**config.mk**
```make
export PLATFORM = asap7
export DESIGN_NAME = neuron_mac_seq
export DESIGN_NICKNAME = d
export VERILOG_FILES = /design/src/rtl/neuron_mac_seq.sv
export SDC_FILE = /design/constraint.sdc
export NUM_CORES = 2
export LEC_CHECK = 0
export BUFFER_PORTS_ARGS = -buffer_cell BUFx4_ASAP7_75t_R
export CAP_MARGIN = 20
export CORE_MARGIN = 1
export CORE_UTILIZATION = 30
export CORNER = BC
export DETAILED_ROUTE_END_ITERATION = 7
export PLACE_DENSITY = 0.56
export SYNTH_ARGS = -nofsm -noshare
export SYNTH_HDL_FRONTEND = slang
export SYNTH_SLANG_ARGS = --single-unit
```
**constraint.sdc**
```tcl
# times in ps, capacitances in fF
create_clock -name clk -period 1480 [get_ports clk]
set_input_delay 296 -clock clk [delete_from_list [all_inputs] [get_ports clk]]
set_output_delay 296 -clock clk [all_outputs]
set_load 10 [all_outputs]
```
**src/rtl/neuron_mac_seq.sv**
```systemverilog
// Time-multiplexed neuron: y = act(bias + sum a_i*w_i) using one shared multiplier.
// Define NEURON_MAC_SAT_EN to clamp the accumulator to WIDTH bits before activation.
module neuron_mac_seq #(
    parameter int WIDTH    = 32,
    parameter int FRAC     = 16,
    parameter int N_IN     = 3,
    parameter int ACT_MODE = 0
) (
    input  logic                    clk,
    input  logic                    rst,
    input  logic                    in_valid,
    output logic                    in_ready,
    input  logic [N_IN*WIDTH-1:0]   a_flat,
    input  logic [N_IN*WIDTH-1:0]   w_flat,
    input  logic [WIDTH-1:0]        bias,
    output logic                    out_valid,
    input  logic                    out_ready,
    output logic [WIDTH-1:0]        y,
    output logic                    busy
);

    localparam int AW = 2 * WIDTH;
    localparam int CW = (N_IN > 1) ? $clog2(N_IN) : 1;

    localparam logic [WIDTH-1:0] ONE  = WIDTH'(64'd1 << FRAC);
    localparam logic [WIDTH-1:0] HALF = WIDTH'(64'd1 << (FRAC - 1));
    localparam logic [WIDTH-1:0] T2   = WIDTH'((64'd19 << FRAC) >> 3);
    localparam logic [WIDTH-1:0] T5   = WIDTH'(64'd5 << FRAC);
    localparam logic [WIDTH-1:0] C2   = WIDTH'((64'd27 << FRAC) >> 5);
    localparam logic [WIDTH-1:0] C1   = WIDTH'((64'd5 << FRAC) >> 3);

    typedef enum logic [1:0] {IDLE, MAC, ACT, OUT} state_t;

    state_t                   state;
    logic [CW-1:0]            cnt;
    logic signed [AW-1:0]     acc;
    logic signed [WIDTH-1:0]  a_r [N_IN];
    logic signed [WIDTH-1:0]  w_r [N_IN];
    logic signed [AW-1:0]     prod;
    logic signed [AW-1:0]     term;
    logic signed [WIDTH-1:0]  red;
    logic [WIDTH-1:0]         ax;
    logic [WIDTH-1:0]         f;
    logic [WIDTH-1:0]         sig;
    logic [WIDTH-1:0]         act;

    assign prod = a_r[cnt] * w_r[cnt];
    assign term = prod >>> FRAC;

`ifdef NEURON_MAC_SAT_EN
    localparam logic signed [AW-1:0] MAXV =
        {{(WIDTH+1){1'b0}}, {(WIDTH-1){1'b1}}};
    localparam logic signed [AW-1:0] MINV =
        {{(WIDTH+1){1'b1}}, {(WIDTH-1){1'b0}}};

    always_comb begin
        red = acc[WIDTH-1:0];
        if (acc > MAXV)
            red = {1'b0, {(WIDTH-1){1'b1}}};
        else if (acc < MINV)
            red = {1'b1, {(WIDTH-1){1'b0}}};
    end
`else
    assign red = acc[WIDTH-1:0];
`endif

    // Piecewise-linear sigmoid on |x|, mirrored for x < 0; exact 0.5 at x = 0.
    always_comb begin
        ax = red[WIDTH-1] ? -red : red;
        f  = HALF;
        unique case (1'b1)
            (ax >= T5):  f = ONE;
            (ax >= T2 && ax < T5):  f = (ax >> 5) + C2;
            (ax >= ONE && ax < T2): f = (ax >> 3) + C1;
            (ax < ONE):  f = (ax >> 2) + HALF;
        endcase
        sig = red[WIDTH-1] ? ONE - f : f;
        act = (ACT_MODE == 1) ? red : sig;
    end

    assign in_ready = (state == IDLE);
    assign busy     = (state != IDLE);

    always_ff @(posedge clk or posedge rst) begin
        if (rst) begin
            state     <= IDLE;
            cnt       <= '0;
            acc       <= '0;
            y         <= '0;
            out_valid <= 1'b0;
            for (int i = 0; i < N_IN; i++) begin
                a_r[i] <= '0;
                w_r[i] <= '0;
            end
        end else begin
            unique case (state)
                IDLE: begin
                    if (in_valid) begin
                        for (int i = 0; i < N_IN; i++) begin
                            a_r[i] <= a_flat[i*WIDTH +: WIDTH];
                            w_r[i] <= w_flat[i*WIDTH +: WIDTH];
                        end
                        acc   <= {{WIDTH{bias[WIDTH-1]}}, bias};
                        cnt   <= '0;
                        state <= MAC;
                    end
                end
                MAC: begin
                    acc <= acc + term;
                    if (cnt == CW'(N_IN - 1))
                        state <= ACT;
                    else
                        cnt <= cnt + 1'b1;
                end
                ACT: begin
                    y         <= act;
                    out_valid <= 1'b1;
                    state     <= OUT;
                end
                OUT: begin
                    if (out_ready) begin
                        out_valid <= 1'b0;
                        state     <= IDLE;
                    end
                end
                default: state <= IDLE;
            endcase
        end
    end

endmodule
```
# Yosys cells after proc, flatten, opt, wreduce, memory -nomap -nowiden
# Index checks and enable logic that the tools add are counted.
[op_classes]
shift = 0
n_reduce_logical = 11
n_eq_ne = 8
div_mod_pow = 0
mux = 20
addsub = 7
order_cmp = 7
mul = 1
bitwise = 1
[op_table]
columns = ["op", "n"]
rows = [
  ["$mux 32", 6],
  ["$bmux 32 s2", 2],
  ["$pmux 32 s4", 1],
  ["$pmux 64 s2", 1],
  ["$add 64x48->64", 1],
  ["$mul 32x32->64", 1],
  ["$mux 64", 1],
  ["$ge 32x17->1 const B", 1],
  ["$ge 32x18->1 const B", 1],
  ["$ge 32x19->1 const B", 1],
  ["$lt 32x17->1 const B", 1],
  ["$lt 32x18->1 const B", 1],
  ["$lt 32x19->1 const B", 1],
  ["$neg 32->32", 1],
  ["$sub 17x32->32 const A", 1],
  ["$add 30x16->31 const B", 1],
  ["$add 29x16->30 const B", 1],
  ["$add 27x16->28 const B", 1],
  ["$mux 2", 5],
  ["$ne 2x2->1 const B", 4],
  ["$pmux 2 s4", 1],
  ["$eq 2x2->1 const B", 3],
  ["$reduce_and 2->1", 3],
  ["$reduce_and 3->1", 2],
  ["10 further kinds", 13],
]
[totals]
word_cells = 66
reg_bits = 293
output_inout_bits = 35
latchBits = 0
inputBits = 228
romBits = 0
mem_bits_rw = 0
mem_count = 0

# Depth between registers and ports, before layout
[logic_depth]
word_depth = 7
ltp_mapped = 47
depth_no_buf = 40

# Least setup slack after synthesis
# No wires, ideal clock.
[synth_timing]
path_kind = "reg2reg"
startpoint = "register cnt[0]"
endpoint = "register acc[26]"
synth_period_minus_slack_ps = 1102.0
slack_ps = 378.0
required_ps = 1464.7
n_path_buf = 7
path_stages_with_launch = 45
arrival_time_ps = 1086.8
setup_ps = 15.3
cell_sequence = "DFFASRHQNx1 INVx3 BUFx6f BUFx2 BUFx2 BUFx2 BUFx2 BUFx2 AO21x1 OAI21x1 BUFx2 NAND2x1 FAx1 FAx1 INVx1 FAx1 INVx1 FAx1 (+9 left out) AOI21x1 OAI21x1 NAND2x1 XNOR2x2 FAx1 AND2x2 OA211x2 AO21x1 OA31x2 MAJx2 AOI21x1 OA21x2 OA31x2 OA21x2 OA21x2 XNOR2x2 AO221x1 OAI21x1"
[synth_via]
elab_chain_len = 7
elab_cells_between_ends = 10
classes_between = "add/sub (1); mul (1); mux (7); bitwise (1)"
[synth_lines]
columns = ["element", "line_no", "source"]
rows = [
  ["from (decl)", "35", "logic [CW-1:0] cnt;"],
  ["from (signal assigned)", "113", "cnt <= cnt + 1'b1;"],
  ["$not 2->3 (not written as such) *", "47", "assign prod = a_r[cnt] * w_r[cnt];"],
  ["$bmux 32 s2", "47", ""],
  ["$mux 32 (not written as such) (2 in a row)", "47", ""],
  ["$mul 32x32->64 *", "47", ""],
  ["$add 64x48->64 *", "109", "acc <= acc + term;"],
  ["$pmux 64 s2 *", "96", "unique case (state)"],
  ["to (signal assigned)", "103", "acc <= {{WIDTH{bias[WIDTH-1]}}, bias};"],
  ["to (signal assigned)", "109", ""],
  ["to (decl)", "36", "logic signed [AW-1:0] acc;"],
]
# Every way passes the cells marked *; elsewhere a longest branch is shown, timed or not. The select of a mux whose other input is x is not followed.
# A chain may end at the register's enable or synchronous reset.

# Worst setup path in the final report
[layout_timing]
startpoint = "register cnt[1]"
endpoint = "register acc[26]"
# The elaborated chain is that of the path after synthesis.

==> key figures <==
Place
  – DPL Wire Length: 12500 microns
  – Port bufs: between 200 and 250
  – Worst slack, placed: approximately 250 ps
  – Final GP Congestion: 0.583

Synth
  – Ys flop type: DFFASRHQNx1
  – Seq/Total Area, Yosys: 0.143
  – XOR/XNOR Fraction of Synth Area: 0.0875
  – Largest cells by area after synthesis: FAx1 25%, DFFASRHQNx1 14%, AND2x2 9.7%
  – Cell taking the most area after synthesis: FAx1
  – Area share of and/or/nand/nor cells after synthesis: 0.237
  – Synth top area share: 0.253
  – Compound-Gate Fraction of Synth Area: 0.129
  – Largest family of logic cells by synthesized area: adder cells
  – Area share of fa/ha/maj cells after synthesis: 0.270
  – Synth async-reset ratio: 1.00
  – Synth Register Bits: ~250
  – Avg Inst Size Synth: roughly 0.11 sq um
  – Post-synthesis cell count: roughly 5700
  – Leading cell type by number of instances after synthesis: INVx1
  – Synth unique cells: 52
  – Top cells by count, synth: 1401 x INVx1, 808 x FAx1, 722 x AND2x2
  – Synth Warn #: 1
  – Synth Cell Area: roughly 650 sq um

Worst setup path
  – CP bufs+invs: 7
  – Crit end category: register
  – CP Data Arrival Time: between 1000 and 1500 ps
  – Crit path max fanout: 32
  – R2R setup slack: about 210 ps
  – Critical Setup Path Class: reg -> reg
  – Max stage delay on crit path: around 100 ps
  – Worst Path Required: roughly 1500 ps
  – Worst setup SP type: register
  – Slowest-stage cell, CP: NAND2x1
  – CP top delay family: compound AO/OA/AOI/OAI gates
  – Most used cell, CP: FAx1

STA
  – Fmax: approximately 800 MHz
  – Period utilization: 0.857
  – Slew @ Worst Pin: ~290 ps
  – Hold Fails Final Rpt: 0
  – Crit path time final: approximately 1300 ps
  – Final setup skew: between 10 and 15 ps
  – Setup tns final: 0 ps
  – Worst slew margin: 0.0943
  – RSZ-0062 raised after global routing: false
  – # setup viols final: 0
  – Final setup margin: 212 ps
  – Final Max Tran Viols: 0

CTS
  – Post-CTS Resized: 0
  – Post-CTS Hold Fix Bufs: 0
  – Htree depth: 1
  – Max clock buf depth: 3
  – Worst-path clk slew: 16 ps
  – Clock sink count: 246
  – Cts bufs inserted: 16
  – CTS Root Cell: BUFx16f
  – Clock Latency Late Sink: around 74 ps
  – Post-CTS setup buffers: 0
  – CTS tree: done

Drt
  – Iter 0 DRT Violations: roughly 1100
  – DRT Pass-1 Iters: 4
  – Drt drc: 0
  – Total Routed Length: 15600 microns
  – Via Count: between 40000 and 50000
  – Final ANT Viol Nets: 0
  – Vias/cell: approximately 7.1
  – WL per Instance: around 2.4 microns

Flow run
  – Max Cap Violations: 0

Floorplan
  – Core box area: about 2200 sq um
  – Row count: 172
  – Die Ht: 48.6 microns
  – Die width: between 40 and 50 microns
  – Starting Density: 0.301
  – Top Ports: between 200 and 300
  – Die ar.: roughly 2400 sq um

Layout
  – P&R area growth vs syn: 6.13%
  – Antenna Cells: 0
  – Final core area utilization: 0.320
  – Fillcell total: a little over 10000
  – Layout cell share with drive strength beyond 1: 0.330
  – Final nets: 7009

GRT
  – Remaining global-route overflow: 0
  – Largest net degree at the start of global routing: between 100 and 150
  – GRT Util Overall: 0.0797
  – Vias in the first global route: roughly 42000
  – Global-route wire length before repair: 24300 microns

Run status
  – Outcome: completed

Worst hold path
  – HP Class: reg -> reg
## metrics by stage
step | area [sq um] | hold slack, ps | instances
floorplan | 663 | 44.5 | 5975
global placement | 682 | 45.8 | 6383
detailed placement | 682 | 46.7 | 6384
CTS | 691 | 47.0 | 6411
global route | 691 | 49.2 | 6413
finish | 691 | 46.3 | 6413
## sequential cells by signal, summed over array words and instances, names as in the netlist
signal,cells
a_r,96
acc,32
cnt,2
out_valid,1
state,2
w_r,96
y,17
## worst paths after layout
check                      startpoint   endpoint  cells after the start
setup / recovery               cnt[1]    acc[26]                     40
hold / removal              out_valid  out_valid                      2
setup reg to reg               cnt[1]    acc[26]                     40
hold reg to reg             out_valid  out_valid                      2
max in group asynchronous         rst    w_r[18]                      5
min in group asynchronous         rst  out_valid                      2
## layout by cell type (no fill, tap or decap), types with 86 or more instances in the layout
master,synthesis,routed
AND2x2,722,722
AND3x1,101,101
AO21x1,162,162
BUFx4,1,247
DFFASRHQNx1,246,246
FAx1,808,808
INVx1,1401,1400
MAJx2,86,86
NAND2x1,553,552
NOR2x1,92,92
OA21x2,294,294
OR2x2,87,87
OR3x1,106,106
TIEHIx1,1,246
XNOR2x2,248,248
XOR2x2,103,103
## per-layer routing
| layer | up-vias | wire, microns | global-route usage | share of wire |
|---|---|---|---|---|
| M7 | - | 0 | 0 | 0 |
| M6 | 0 | 0 | 0 | 0 |
| M5 | 0 | 176 | 0.00573 | 0.011 |
| M4 | 144 | 1880 | 0.0224 | 0.12 |
| M3 | 2652 | 7190 | 0.150 | 0.46 |
| M2 | 27100 | 6360 | 0.212 | 0.41 |
| M1 | 15500 | - | - | - |
## tightest hold or removal path, delay by kind of cell (launching register included)
kind / cells / cell delay, ps
flops: 1 / 41
compound gates: 1 / 12
simple gates: 1 / 5
## cell families after synthesis
group,count (synthesis)
compound gates,744
flops,246
xor+xnor,355
other cells,2
simple gates,1740
fa+ha+maj,894
buf+inv,1735
## cell type report
class / count / area, sq um / area share
tap: 431 / 12.6 / 0.0182
tie: 261 / 11.4 / 0.0165
clock inverter: 7 / 1.76 / 0.00255
timing repair buffer: 311 / 31.7 / 0.0459
clock buffer: 20 / 7.10 / 0.0103
inverter: 1404 / 61.5 / 0.0890
sequential: 246 / 93.3 / 0.135
multi-input combinational: 3733 / 472 / 0.683
Power is left out: the tool's default activity adds up to more than one toggle a clock period on the data nets, which glitch-free logic cannot reach.
